## src/rtl/bin2bcd_seq.sv

```systemverilog
// bin2bcd_seq: sequential binary-to-BCD converter (double dabble, one input
// bit per clock). Feeds packed BCD digits to per-digit seven-segment decoders.
//
// Optional feature macro: LEADING_ZERO_BLANK_EN
//   defined     -> leading zero digits above digit 0 are output as 4'hF
//                  (decoded downstream as "all segments off").
//   not defined -> plain BCD including leading zeros.
//
// Latency: start accepted at edge S, shifts on S+1..S+WIDTH, done pulse and
// new bcd/overflow after S+WIDTH, back in IDLE after S+WIDTH+1.
// Requires WIDTH >= 2 and DIGITS >= 1.
module bin2bcd_seq #(
  parameter int WIDTH  = 16,
  parameter int DIGITS = 5
) (
  input  logic                  clock,
  input  logic                  reset,
  input  logic                  start,
  input  logic [WIDTH-1:0]      bin,
  output logic                  busy,
  output logic                  done,
  output logic [4*DIGITS-1:0]   bcd,
  output logic                  overflow
);

  // Scratch digit count: log10(2^WIDTH) rounded up, enough for any input.
  localparam int FULL = (WIDTH * 301) / 1000 + 1;
  // Digit count of a zero-extended scratch view wide enough to slice DIGITS.
  localparam int EXT  = (DIGITS > FULL) ? DIGITS : FULL;
  // Bit counter width; holds the value WIDTH.
  localparam int CW   = $clog2(WIDTH + 1);
  // Width of the combined {scratch, shift register} shifted each cycle.
  localparam int CAT  = 4 * FULL + WIDTH;

`ifdef LEADING_ZERO_BLANK_EN
  localparam bit BLANK_EN = 1'b1;
`else
  localparam bit BLANK_EN = 1'b0;
`endif

  typedef enum logic [1:0] {
    ST_IDLE  = 2'd0,
    ST_SHIFT = 2'd1,
    ST_DONE  = 2'd2
  } state_t;

  state_t               state_q,   state_d;
  logic [WIDTH-1:0]     shreg_q,   shreg_d;
  logic [4*FULL-1:0]    scratch_q, scratch_d;
  logic [CW-1:0]        cnt_q,     cnt_d;
  logic                 busy_q,    busy_d;
  logic                 done_q,    done_d;
  logic [4*DIGITS-1:0]  bcd_q,     bcd_d;
  logic                 ovf_q,     ovf_d;

  // Result of one double-dabble step applied to the current registers.
  logic [4*FULL-1:0]    adj_s;
  logic [CAT-1:0]       cat_s;
  logic [CAT-1:0]       shifted_s;
  logic [4*FULL-1:0]    next_scratch_s;
  logic [WIDTH-1:0]     next_shreg_s;

  // Add 3 to every scratch digit that is 5 or more, so the following
  // left shift carries correctly into the next decimal digit.
  function automatic logic [4*FULL-1:0] add3_digits(input logic [4*FULL-1:0] s);
    logic [4*FULL-1:0] r;
    r = s;
    for (int i = 0; i < FULL; i++) begin
      if (s[4*i +: 4] >= 4'd5) begin
        r[4*i +: 4] = s[4*i +: 4] + 4'd3;
      end else begin
        r[4*i +: 4] = s[4*i +: 4];
      end
    end
    return r;
  endfunction

  // Any nonzero scratch digit at or above index DIGITS means the value
  // does not fit; with DIGITS >= FULL the loop never flags anything.
  function automatic logic digits_overflow(input logic [4*FULL-1:0] s);
    logic o;
    o = 1'b0;
    for (int i = 0; i < FULL; i++) begin
      if ((i >= DIGITS) && (s[4*i +: 4] != 4'd0)) begin
        o = 1'b1;
      end else begin
        o = o;
      end
    end
    return o;
  endfunction

  // Low DIGITS digits of the scratch (value mod 10^DIGITS); digits beyond
  // the scratch width read as zero.
  function automatic logic [4*DIGITS-1:0] truncate_digits(input logic [4*FULL-1:0] s);
    logic [4*EXT-1:0] e;
    e = '0;
    e[4*FULL-1:0] = s;
    return e[4*DIGITS-1:0];
  endfunction

  // Optional leading-zero blanking on the truncated result: walk down from
  // the top digit replacing zeros with 4'hF until the first nonzero digit.
  // Digit 0 is never blanked so a zero value still shows "0".
  function automatic logic [4*DIGITS-1:0] format_digits(input logic [4*DIGITS-1:0] d);
    logic [4*DIGITS-1:0] r;
    logic                lead;
    r    = d;
    lead = 1'b1;
    for (int i = DIGITS - 1; i >= 1; i--) begin
      if (BLANK_EN && lead && (d[4*i +: 4] == 4'd0)) begin
        r[4*i +: 4] = 4'hF;
      end else begin
        lead = 1'b0;
      end
    end
    return r;
  endfunction

  // One double-dabble step: adjust digits, then shift {scratch, shreg} left.
  always_comb begin
    adj_s          = add3_digits(scratch_q);
    cat_s          = {adj_s, shreg_q};
    shifted_s      = {cat_s[CAT-2:0], 1'b0};
    next_scratch_s = shifted_s[CAT-1:WIDTH];
    next_shreg_s   = shifted_s[WIDTH-1:0];
  end

  // Next-state and next-output logic for the IDLE/SHIFT/DONE controller.
  always_comb begin
    state_d   = state_q;
    shreg_d   = shreg_q;
    scratch_d = scratch_q;
    cnt_d     = cnt_q;
    bcd_d     = bcd_q;
    ovf_d     = ovf_q;
    busy_d    = 1'b0;
    done_d    = 1'b0;

    case (state_q)
      ST_IDLE: begin
        if (start) begin
          shreg_d   = bin;
          scratch_d = '0;
          cnt_d     = CW'(WIDTH);
          busy_d    = 1'b1;
          state_d   = ST_SHIFT;
        end else begin
          state_d   = ST_IDLE;
        end
      end

      ST_SHIFT: begin
        scratch_d = next_scratch_s;
        shreg_d   = next_shreg_s;
        cnt_d     = cnt_q - CW'(1);
        if (cnt_q == CW'(1)) begin
          // Last shift: publish the result on the edge entering DONE.
          bcd_d   = format_digits(truncate_digits(next_scratch_s));
          ovf_d   = digits_overflow(next_scratch_s);
          done_d  = 1'b1;
          state_d = ST_DONE;
        end else begin
          busy_d  = 1'b1;
          state_d = ST_SHIFT;
        end
      end

      ST_DONE: begin
        // start is ignored here; no queueing of requests.
        state_d = ST_IDLE;
      end

      default: begin
        state_d = ST_IDLE;
      end
    endcase
  end

  // State, datapath and output registers with synchronous reset.
  always_ff @(posedge clock) begin
    if (reset) begin
      state_q   <= ST_IDLE;
      shreg_q   <= '0;
      scratch_q <= '0;
      cnt_q     <= '0;
      busy_q    <= 1'b0;
      done_q    <= 1'b0;
      bcd_q     <= format_digits({(4*DIGITS){1'b0}});
      ovf_q     <= 1'b0;
    end else begin
      state_q   <= state_d;
      shreg_q   <= shreg_d;
      scratch_q <= scratch_d;
      cnt_q     <= cnt_d;
      busy_q    <= busy_d;
      done_q    <= done_d;
      bcd_q     <= bcd_d;
      ovf_q     <= ovf_d;
    end
  end

  assign busy     = busy_q;
  assign done     = done_q;
  assign bcd      = bcd_q;
  assign overflow = ovf_q;

endmodule
```

## config.mk

```make
export PLATFORM = asap7
export DESIGN_NAME = bin2bcd_seq
export DESIGN_NICKNAME = d
export VERILOG_FILES = /design/src/rtl/bin2bcd_seq.sv
export SDC_FILE = /design/constraint.sdc
export NUM_CORES = 1
export LEC_CHECK = 0
export BUFFER_PORTS_ARGS = -buffer_cell BUFx3_ASAP7_75t_R
export CORE_ASPECT_RATIO = 1.75
export CORE_MARGIN = 2.5
export CORE_UTILIZATION = 50
export CORNER = BC
export DETAILED_ROUTE_END_ITERATION = 10
export HOLD_SLACK_MARGIN = 3.0
export PLACE_DENSITY = 0.74
export SLEW_MARGIN = 40
export SYNTH_ARGS = -nofsm -noshare
export SYNTH_HDL_FRONTEND = slang
export SYNTH_SLANG_ARGS = --single-unit
```

## constraint.sdc

```tcl
# times in ps, capacitances in fF
create_clock -name clock -period 300 [get_ports clock]
set_clock_uncertainty 5 [all_clocks]
set_input_delay 45 -clock clock [delete_from_list [all_inputs] [get_ports clock]]
set_output_delay 45 -clock clock [all_outputs]
set_load 1 [all_outputs]
```

==> flow_summary.ini, run 1 <==
[synthesis]
ys.flop_type = DFFHQNx1
synthArstFlopShare = 0
synth_fp_nets = 369
ys_ff_latch = 64
netlist.area_leader.share = 0.403
netlist_area_um2 = 46.3
yosysTopAreaCell = DFFHQNx1
ys_seq_area_frac = 0.403
ys_top_cells_by_area = DFFHQNx1 40%, AOI21x1 5.5%, OAI22x1 5.4%, INVx1 4.9%, AO221x1 4.4%
syn_avg_cell_area_um2 = 0.132
ys_types = 32
netlist_instances = 350
yosys_warnings = 1

[clock_network]
path_clk_slew_ps = 15
cts_buffers = 9
post_cts_resized = 0
cts_sinks = 64
cts_tree = built
hold_buffers = 0
clock_latency_ps = 45
cts.htree.levels = 3
cts-root-buf = BUFx4
clockBufferDepth = 2
cts_setup_buffers = 0

[timing]
drv_slew = 0
max_freq_mhz = 4510
relSlewSlack = 0.597
tns_ps = 0
setup_viol = 0
period_minus_slack_ps = 222
hold_slack_ps = 9.34
rsz0062_at_grt = false
min_period_over_period = 0.739
worst_pin_slew_ps = 129
hold_viol = 0

[finish]
antenna_cells = 0
area_growth_pct = 12.6
nets = 400
final_util = 0.580
final_layout_size_suffix_gt1_frac = 0.326
fin_cells = 476

[global_routing]
grt_util_m3 = 0.111
use_m4 = 0.0228
grt_max_degree = 28
grt_pass1_wl_um = 1520
grt-ovfl-total = 0
busiest_layer = M3
grt_pass1_vias = 3039
m2_usage = 0.103
gr-usage-all-layers = 0.0538

[pwr]
combPwrFrac = 0.145
totalPowerFinal_mw = 0.678
clockPowerShare = 0.330
vdd_drop_max_mv = 3.11
internal-power_mw = 0.498
cellLeakagePower_nw = 31.1
power_frac_seq = 0.525
p_sw_frac = 0.265
p_sw_mw = 0.180
power_density_nw_per_um2 = 13000

[floorplanning]
rows = 46
dieArea_um2 = 218
ioPinCount = 42
start_util = 0.515
dieWidth_um = 12.3
core_region_area_um2 = 89.9
die_h_um = 17.7

[detailed_routing]
drc = 0
routed_via_density = 6.67
wl_per_cell_um = 1.99
wl_um = 948
via_count = 3174
ant_nets = 0
first_iter_violations = 115
dr.pass1.iters = 4

[worst_setup_path]
path_buf_inv = 1
cp-end-kind = register
crit_fanout = 18
max_stage_delay_ps = 79
critical_path_class = reg -> reg
crit_arrival_ps = 261
cpMaxStageDelayCell = OR5x1
required_ps = 339
crit_chain = INVx1 > OR5x1 > OR3x1 > OA211x2
start_kind = register
crit_family = simple AND/OR/NAND/NOR gates

[run_status]
status = finished clean

[placement]
place_inst = 462
portBuffers = 40
place_congestion = 0.530
dp_hpwl_um = 685

[flow_run]
maxCapViolations = 0

[worst_hold_path]
hold_class = in -> reg
[path summary, 6_finish.rpt]
check	startpoint	end	slack [ps]	cells after the start
worst max register to register	state_q[1]$_SDFF_PP0_	bcd[10]$_SDFFE_PP0P_	78	4
worst max-delay path	state_q[1]$_SDFF_PP0_	bcd[10]$_SDFFE_PP0P_	78	4
worst min register to register	bcd[2]$_SDFFE_PP0P_	bcd[2]$_SDFFE_PP0P_	36	1
worst min-delay path	bin[9]	shreg_q[9]$_SDFFE_PP0P_	9	3
[cells in the mapped netlist (all sizes together) (14+ instances only)]
cell type / n
AO221: 14
OA21: 18
OAI22: 17
AO21: 21
OA211: 16
DFFHQN: 64
BUF: 24
NAND2: 17
INV: 53
AND3: 18
AOI21: 22
AND2: 15
[metal layers]
metal  part of all wire  routed length, um
M5                0.045                 43
M7                    0                  0
M4                0.090                 85
M6                    0                  0
M3                 0.51                483
M2                 0.36                337
[cells in the final DEF (no fill, tap or decap), drive strengths merged, types with 6 or more instances in the layout]
cell,n
AOI21,22
AO32,10
DFFHQN,64
AOI211,6
NOR2,8
INV,53
OAI22,17
BUF,58
AND2,15
NAND2,17
OA21,18
AND3,18
OR2,10
AO21,21
OA211,16
AO221,14
[flip-flops by register name, indices dropped and copies added (netlist names)]
signal     flops
shreg_q       16
state_q        2
scratch_q     20
bcd           20
cnt_q          5
done           1
[power groups by stage]
stage / Combinational (mW) / Sequential [mW] / Clock, mW
global route: 0.103 / 0.356 / 0.237
CTS: 0.0986 / 0.356 / 0.226
detailed placement: 0.0982 / 0.367 / 0
global placement: 0.0976 / 0.366 / 0
floorplan: 0.0856 / 0.364 / 0
finish: 0.0981 / 0.356 / 0.224
[kinds of logic after synthesis]
family	synth area share
AO/OA/AOI/OAI	0.327
buffers and inverters	0.0976
AND/OR/NAND/NOR	0.157
flip-flops	0.403
other	0.000944
XOR/XNOR	0.0138
[worst register-to-register path, stage delays in order, from the launching register on]
cell and delay [ps]:
DFFHQNx1 41, INVx1 29, OR5x1 81, OR3x1 39
OA211x2 26
[through the flow]
stage                     worst slack (ps)  cell area (um^2)
after CTS                             80.7              52.2
after detailed placement              75.0              50.7
after global placement                79.4              50.7
after global routing                  70.0              52.2
final                                 78.4              52.2
after floorplan                        129              46.3
[area by class of cell]
cell class,count,area [um^2]
fillers,490,37.7
multi-input cells,208,23.1
flip-flops and latches,64,18.7
repair buffers,44,3.85
well taps,92,2.68
inverters,53,2.35
clock buffers,14,1.49
tie cells,1,0.0437
(Power assumes the default switching activity.)
==> inputs of run 2 (changes only) <==
==> constraint.sdc (replaced) <==
# times in ps, capacitances in fF
create_clock -name clock -period 223 [get_ports clock]
set_clock_uncertainty 5 [all_clocks]
set_input_delay 33.45 -clock clock [delete_from_list [all_inputs] [get_ports clock]]
set_output_delay 33.45 -clock clock [all_outputs]
set_load 1 [all_outputs]
==> flow_summary.ini, run 2 (synthesis results as in run 1) <==
[global_routing]
m2_usage = 0.104
grt_pass1_wl_um = 1550
grt-ovfl-total = 0
grt_pass1_vias = 3191
grt_max_degree = 27
gr-usage-all-layers = 0.0549
grt_util_m3 = 0.117
busiest_layer = M3
use_m4 = 0.0249

[finish]
final_util = 0.601
antenna_cells = 0
area_growth_pct = 16.6
final_common_cell = DFFHQNx1
final_layout_size_suffix_gt1_frac = 0.360
nets = 419
final_area_um2 = 54.0
n_fill_cell = 491
final_cell_mix = 64 x DFFHQNx1, 52 x INVx1, 47 x BUFx3

[timing]
hold_slack_ps = 6.17
drv_slew = 0
rsz0062_at_grt = false
worst_pin_slew_ps = 70.6
setup_viol = 0
min_period_over_period = 0.854
relSlewSlack = 0.780
period_minus_slack_ps = 191
tns_ps = 0
max_freq_mhz = 5250
hold_viol = 0

[clock_network]
cts_buffers = 9
clockBufferDepth = 2
cts_setup_buffers = 0
cts.htree.levels = 3
cts-root-buf = BUFx4
clock_latency_ps = 46
path_clk_slew_ps = 16
cts_tree = built
cts_sinks = 64

[detailed_routing]
wl_um = 977
via_count = 3279
first_iter_violations = 60
ant_nets = 0
dr.pass1.iters = 4
wl_per_cell_um = 1.97
drc = 0
routed_via_density = 6.60

[placement]
place_congestion = 0.526
dpl-instance-area_um2 = 51.2
portBuffers = 40
dp_hpwl_um = 708

[worst_setup_path]
crit_fanout = 10
cp-startpoint = cnt_q[2]$_SDFFE_PP0P_
start_kind = register
r2r_cells = 5
max_stage_delay_ps = 58
critical_path_class = reg -> reg
cpMaxStageDelayCell = OR5x1
r2r_start = cnt_q[2]$_SDFFE_PP0P_
required_ps = 262
crit_arrival_ps = 229
crit_chain = NAND3x1 > OR5x1 > BUFx6f > AND3x1 > AO21x1
cp-end-kind = register

[worst_hold_path]
hold_class = in -> reg
hp-start = bin[0]
min_path_cells = 4

[floorplanning]
die_h_um = 17.7
core_region_area_um2 = 89.9
dieWidth_um = 12.3
start_util = 0.515
rows = 46
dieArea_um2 = 218
ioPinCount = 42

[pwr]
totalPowerFinal_mw = 0.953
cellLeakagePower_nw = 32.6
power_density_nw_per_um2 = 17700
vdd_drop_max_mv = 3.24

[run_status]
status = finished clean

[flow_run]
maxCapViolations = 0
==> run 2: cell count changes in the layout (fill, tap and decap cells not counted) <==
cell	previous run	this run
BUFx6f	0	2
BUFx3	44	47
BUFx4f	1	4
INVx3	1	2
BUFx2	3	15
==> run 2: final timing paths <==
path | slack, ps | end
max | 32 | bcd[16]$_SDFFE_PP0P_
max reg2reg | 32 | bcd[16]$_SDFFE_PP0P_
min | 6 | shreg_q[0]$_SDFFE_PP0P_
min reg2reg | 36 | bcd[6]$_SDFFE_PP0P_
==> run 2: worst max-delay path: cells and delay by family, from the launching register on <==
kind                   cells  cell delay (ps)
buffers and inverters      1               26
DFF                        1               52
and+or+nand+nor            3               87
AOI/OAI and AO/OA          1               15
==> run 2: per-stage QoR <==
step | setup WS (ps) | cells
3_5_place_dp | 31.7 | 467
2_1_floorplan | 51.9 | 350
3_3_place_gp | 31.0 | 467
4_1_cts | 32.6 | 497
6_report | 32.5 | 497
5_1_grt | 27.7 | 497
==> run 2: what timing repair did <==
| action | 4_1_cts | 5_1_grt |
|---|---|---|
| hold buffers | 14 | 0 |
| gates resized for setup | 0 | 0 |
| endpoints found under the hold margin | 14 | 0 |
==> run 2: layout make-up <==
type,instances,area (um^2),area share
Tap cell,92,2.68,0.0497
Inverter,53,2.35,0.0435
Clock buffer,15,1.69,0.0313
Timing Repair Buffer,63,5.42,0.100
Multi-Input combinational cell,208,23.1,0.428
Clock inverter,1,0.0729,0.00135
Sequential cell,64,18.7,0.345
Tie cell,1,0.0437,0.000810
==> run 2: metal layers <==
metal	up-vias	wire length [um]	share of wire
M1	1323	-	-
M2	1774	343	0.35
M3	151	511	0.52
M4	31	85	0.087
M5	0	36	0.037
M6	0	0	0
M7	-	0	0
==> run 2: where the power goes <==
| group | leakage, nW | internal [mW] | switching [mW] | total, mW |
|---|---|---|---|---|
| sequential | 10.5 | 0.460 | 0.0181 | 0.478 |
| combinational | 20.8 | 0.0618 | 0.0791 | 0.141 |
| clock | 1.35 | 0.177 | 0.157 | 0.334 |
==> inputs of run 3 (changes only) <==
--- a/config.mk
+++ b/config.mk
@@ -8,11 +8,11 @@
 export BUFFER_PORTS_ARGS = -buffer_cell BUFx3_ASAP7_75t_R
 export CORE_ASPECT_RATIO = 1.75
 export CORE_MARGIN = 2.5
-export CORE_UTILIZATION = 50
+export CORE_UTILIZATION = 63
 export CORNER = BC
 export DETAILED_ROUTE_END_ITERATION = 10
 export HOLD_SLACK_MARGIN = 3.0
-export PLACE_DENSITY = 0.74
+export PLACE_DENSITY = 0.89
 export SLEW_MARGIN = 40
 export SYNTH_ARGS = -nofsm -noshare
 export SYNTH_HDL_FRONTEND = slang
==> constraint.sdc (replaced) <==
# times in ps, capacitances in fF
create_clock -name clock -period 230 [get_ports clock]
set_clock_uncertainty 5 [all_clocks]
set_input_delay 34.5 -clock clock [delete_from_list [all_inputs] [get_ports clock]]
set_output_delay 34.5 -clock clock [all_outputs]
set_load 1 [all_outputs]
==> flow_summary.ini, run 3 (synthesis results as in run 1) <==
[timing]
tns_ps = 0
drv_slew = 0
setup_viol = 0
relSlewSlack = 0.762
rsz0062_at_grt = false
hold_slack_ps = 8.29
worst_pin_slew_ps = 76.0
hold_viol = 0
min_period_over_period = 0.852
period_minus_slack_ps = 196
max_freq_mhz = 5100

[pwr]
totalPowerFinal_mw = 0.979
vdd_drop_max_mv = 4.48
cellLeakagePower_nw = 32.8
power_density_nw_per_um2 = 18100

[finish]
antenna_cells = 0
final_cell_mix = 64 x DFFHQNx1, 52 x INVx1, 48 x BUFx3
final_layout_size_suffix_gt1_frac = 0.360
area_growth_pct = 16.5
fin_cells = 487
final_common_cell = DFFHQNx1
nets = 419
final_area_um2 = 53.9

[placement]
place_congestion = 0.519
place_inst = 456
portBuffers = 40
dpl-instance-area_um2 = 50.7
dp_hpwl_um = 699

[worst_hold_path]
hold_class = in -> reg

[worst_setup_path]
max_stage_delay_ps = 59
cpMaxStageDelayCell = OR5x1
crit_fanout = 10
crit_chain = NAND3x1 > OR5x1 > BUFx3 > AND3x1 > AO21x1
start_kind = register
path_buf_inv = 1
critical_path_class = reg -> reg
cp-end-kind = register
required_ps = 269
crit_family = simple AND/OR/NAND/NOR gates
crit_arrival_ps = 235

[detailed_routing]
first_iter_violations = 101
wl_um = 952
drc = 0
via_count = 3377
dr.pass1.iters = 3
ant_nets = 0
routed_via_density = 6.93
wl_per_cell_um = 1.95

[global_routing]
grt-ovfl-total = 0
m2_usage = 0.118
gr-usage-all-layers = 0.0620
busiest_layer = M3
grt_max_degree = 24
grt_pass1_vias = 3200
grt_util_m3 = 0.135
grt_pass1_wl_um = 1530
use_m4 = 0.0221

[floorplanning]
rows = 41
dieWidth_um = 11.5
die_h_um = 16.3
core_region_area_um2 = 71.1
ioPinCount = 42
start_util = 0.651
dieArea_um2 = 188

[run_status]
status = finished clean

[clock_network]
path_clk_slew_ps = 16
clock_latency_ps = 46
cts_tree = built
cts.htree.levels = 3
clockBufferDepth = 2
post_cts_resized = 0
cts_buffers = 9
cts-root-buf = BUFx4
cts_sinks = 64

[flow_run]
maxCapViolations = 0
## run 3: power breakdown
part	switching, mW	leakage [nW]	total [mW]	internal, mW
Clock	0.148	1.77	0.379	0.231
Combinational	0.0774	20.6	0.137	0.0591
Sequential	0.0169	10.5	0.463	0.446
## run 3: cell type report
| type | count | area, um^2 |
|---|---|---|
| sequential | 64 | 18.7 |
| multi-input combinational | 208 | 23.1 |
| tie | 1 | 0.0437 |
| tap | 82 | 2.39 |
| fill | 353 | 17.2 |
| timing repair buffer | 63 | 5.29 |
| inverter | 53 | 2.35 |
| clock buffer | 16 | 2.11 |
## run 3: worst paths after layout
check | slack (ps) | from | cells past startpoint | to
min reg2reg | 36 | bcd[6]$_SDFFE_PP0P_ | 1 | bcd[6]$_SDFFE_PP0P_
min | 8 | bin[0] | 4 | shreg_q[0]$_SDFFE_PP0P_
max | 34 | cnt_q[2]$_SDFFE_PP0P_ | 5 | bcd[8]$_SDFFE_PP0P_
max reg2reg | 34 | cnt_q[2]$_SDFFE_PP0P_ | 5 | bcd[8]$_SDFFE_PP0P_
## run 3: stage by stage
step	utilization	setup slack, ps
after CTS	0.758	34.9
after floorplan	-	58.9
after detailed placement	0.713	34.7
after global placement	0.713	36.2
after global routing	0.758	29.9
final	0.758	34.1
## run 3: worst register-to-register path: cells and delay by family (launching register included)
kind            cells  stage delay, ps
simple gates        3              91
buf+inv             1              30
flops               1              52
compound gates      1              15
## run 3: repair_timing
action,in CTS,in global routing
endpoints found under the setup margin,0,0
setup buffers,0,0
endpoints found under the hold margin,22,0
hold buffers,15,0
## run 3: metal layers
layer  vias to the layer above  share of wire  routed length [um]
M1                        1323              -                   -
M2                        1833           0.35                 336
M3                         189           0.52                 499
M4                          32          0.083                  79
M5                           0          0.039                  37
M6                           0              0                   0
M7                           -              0                   0
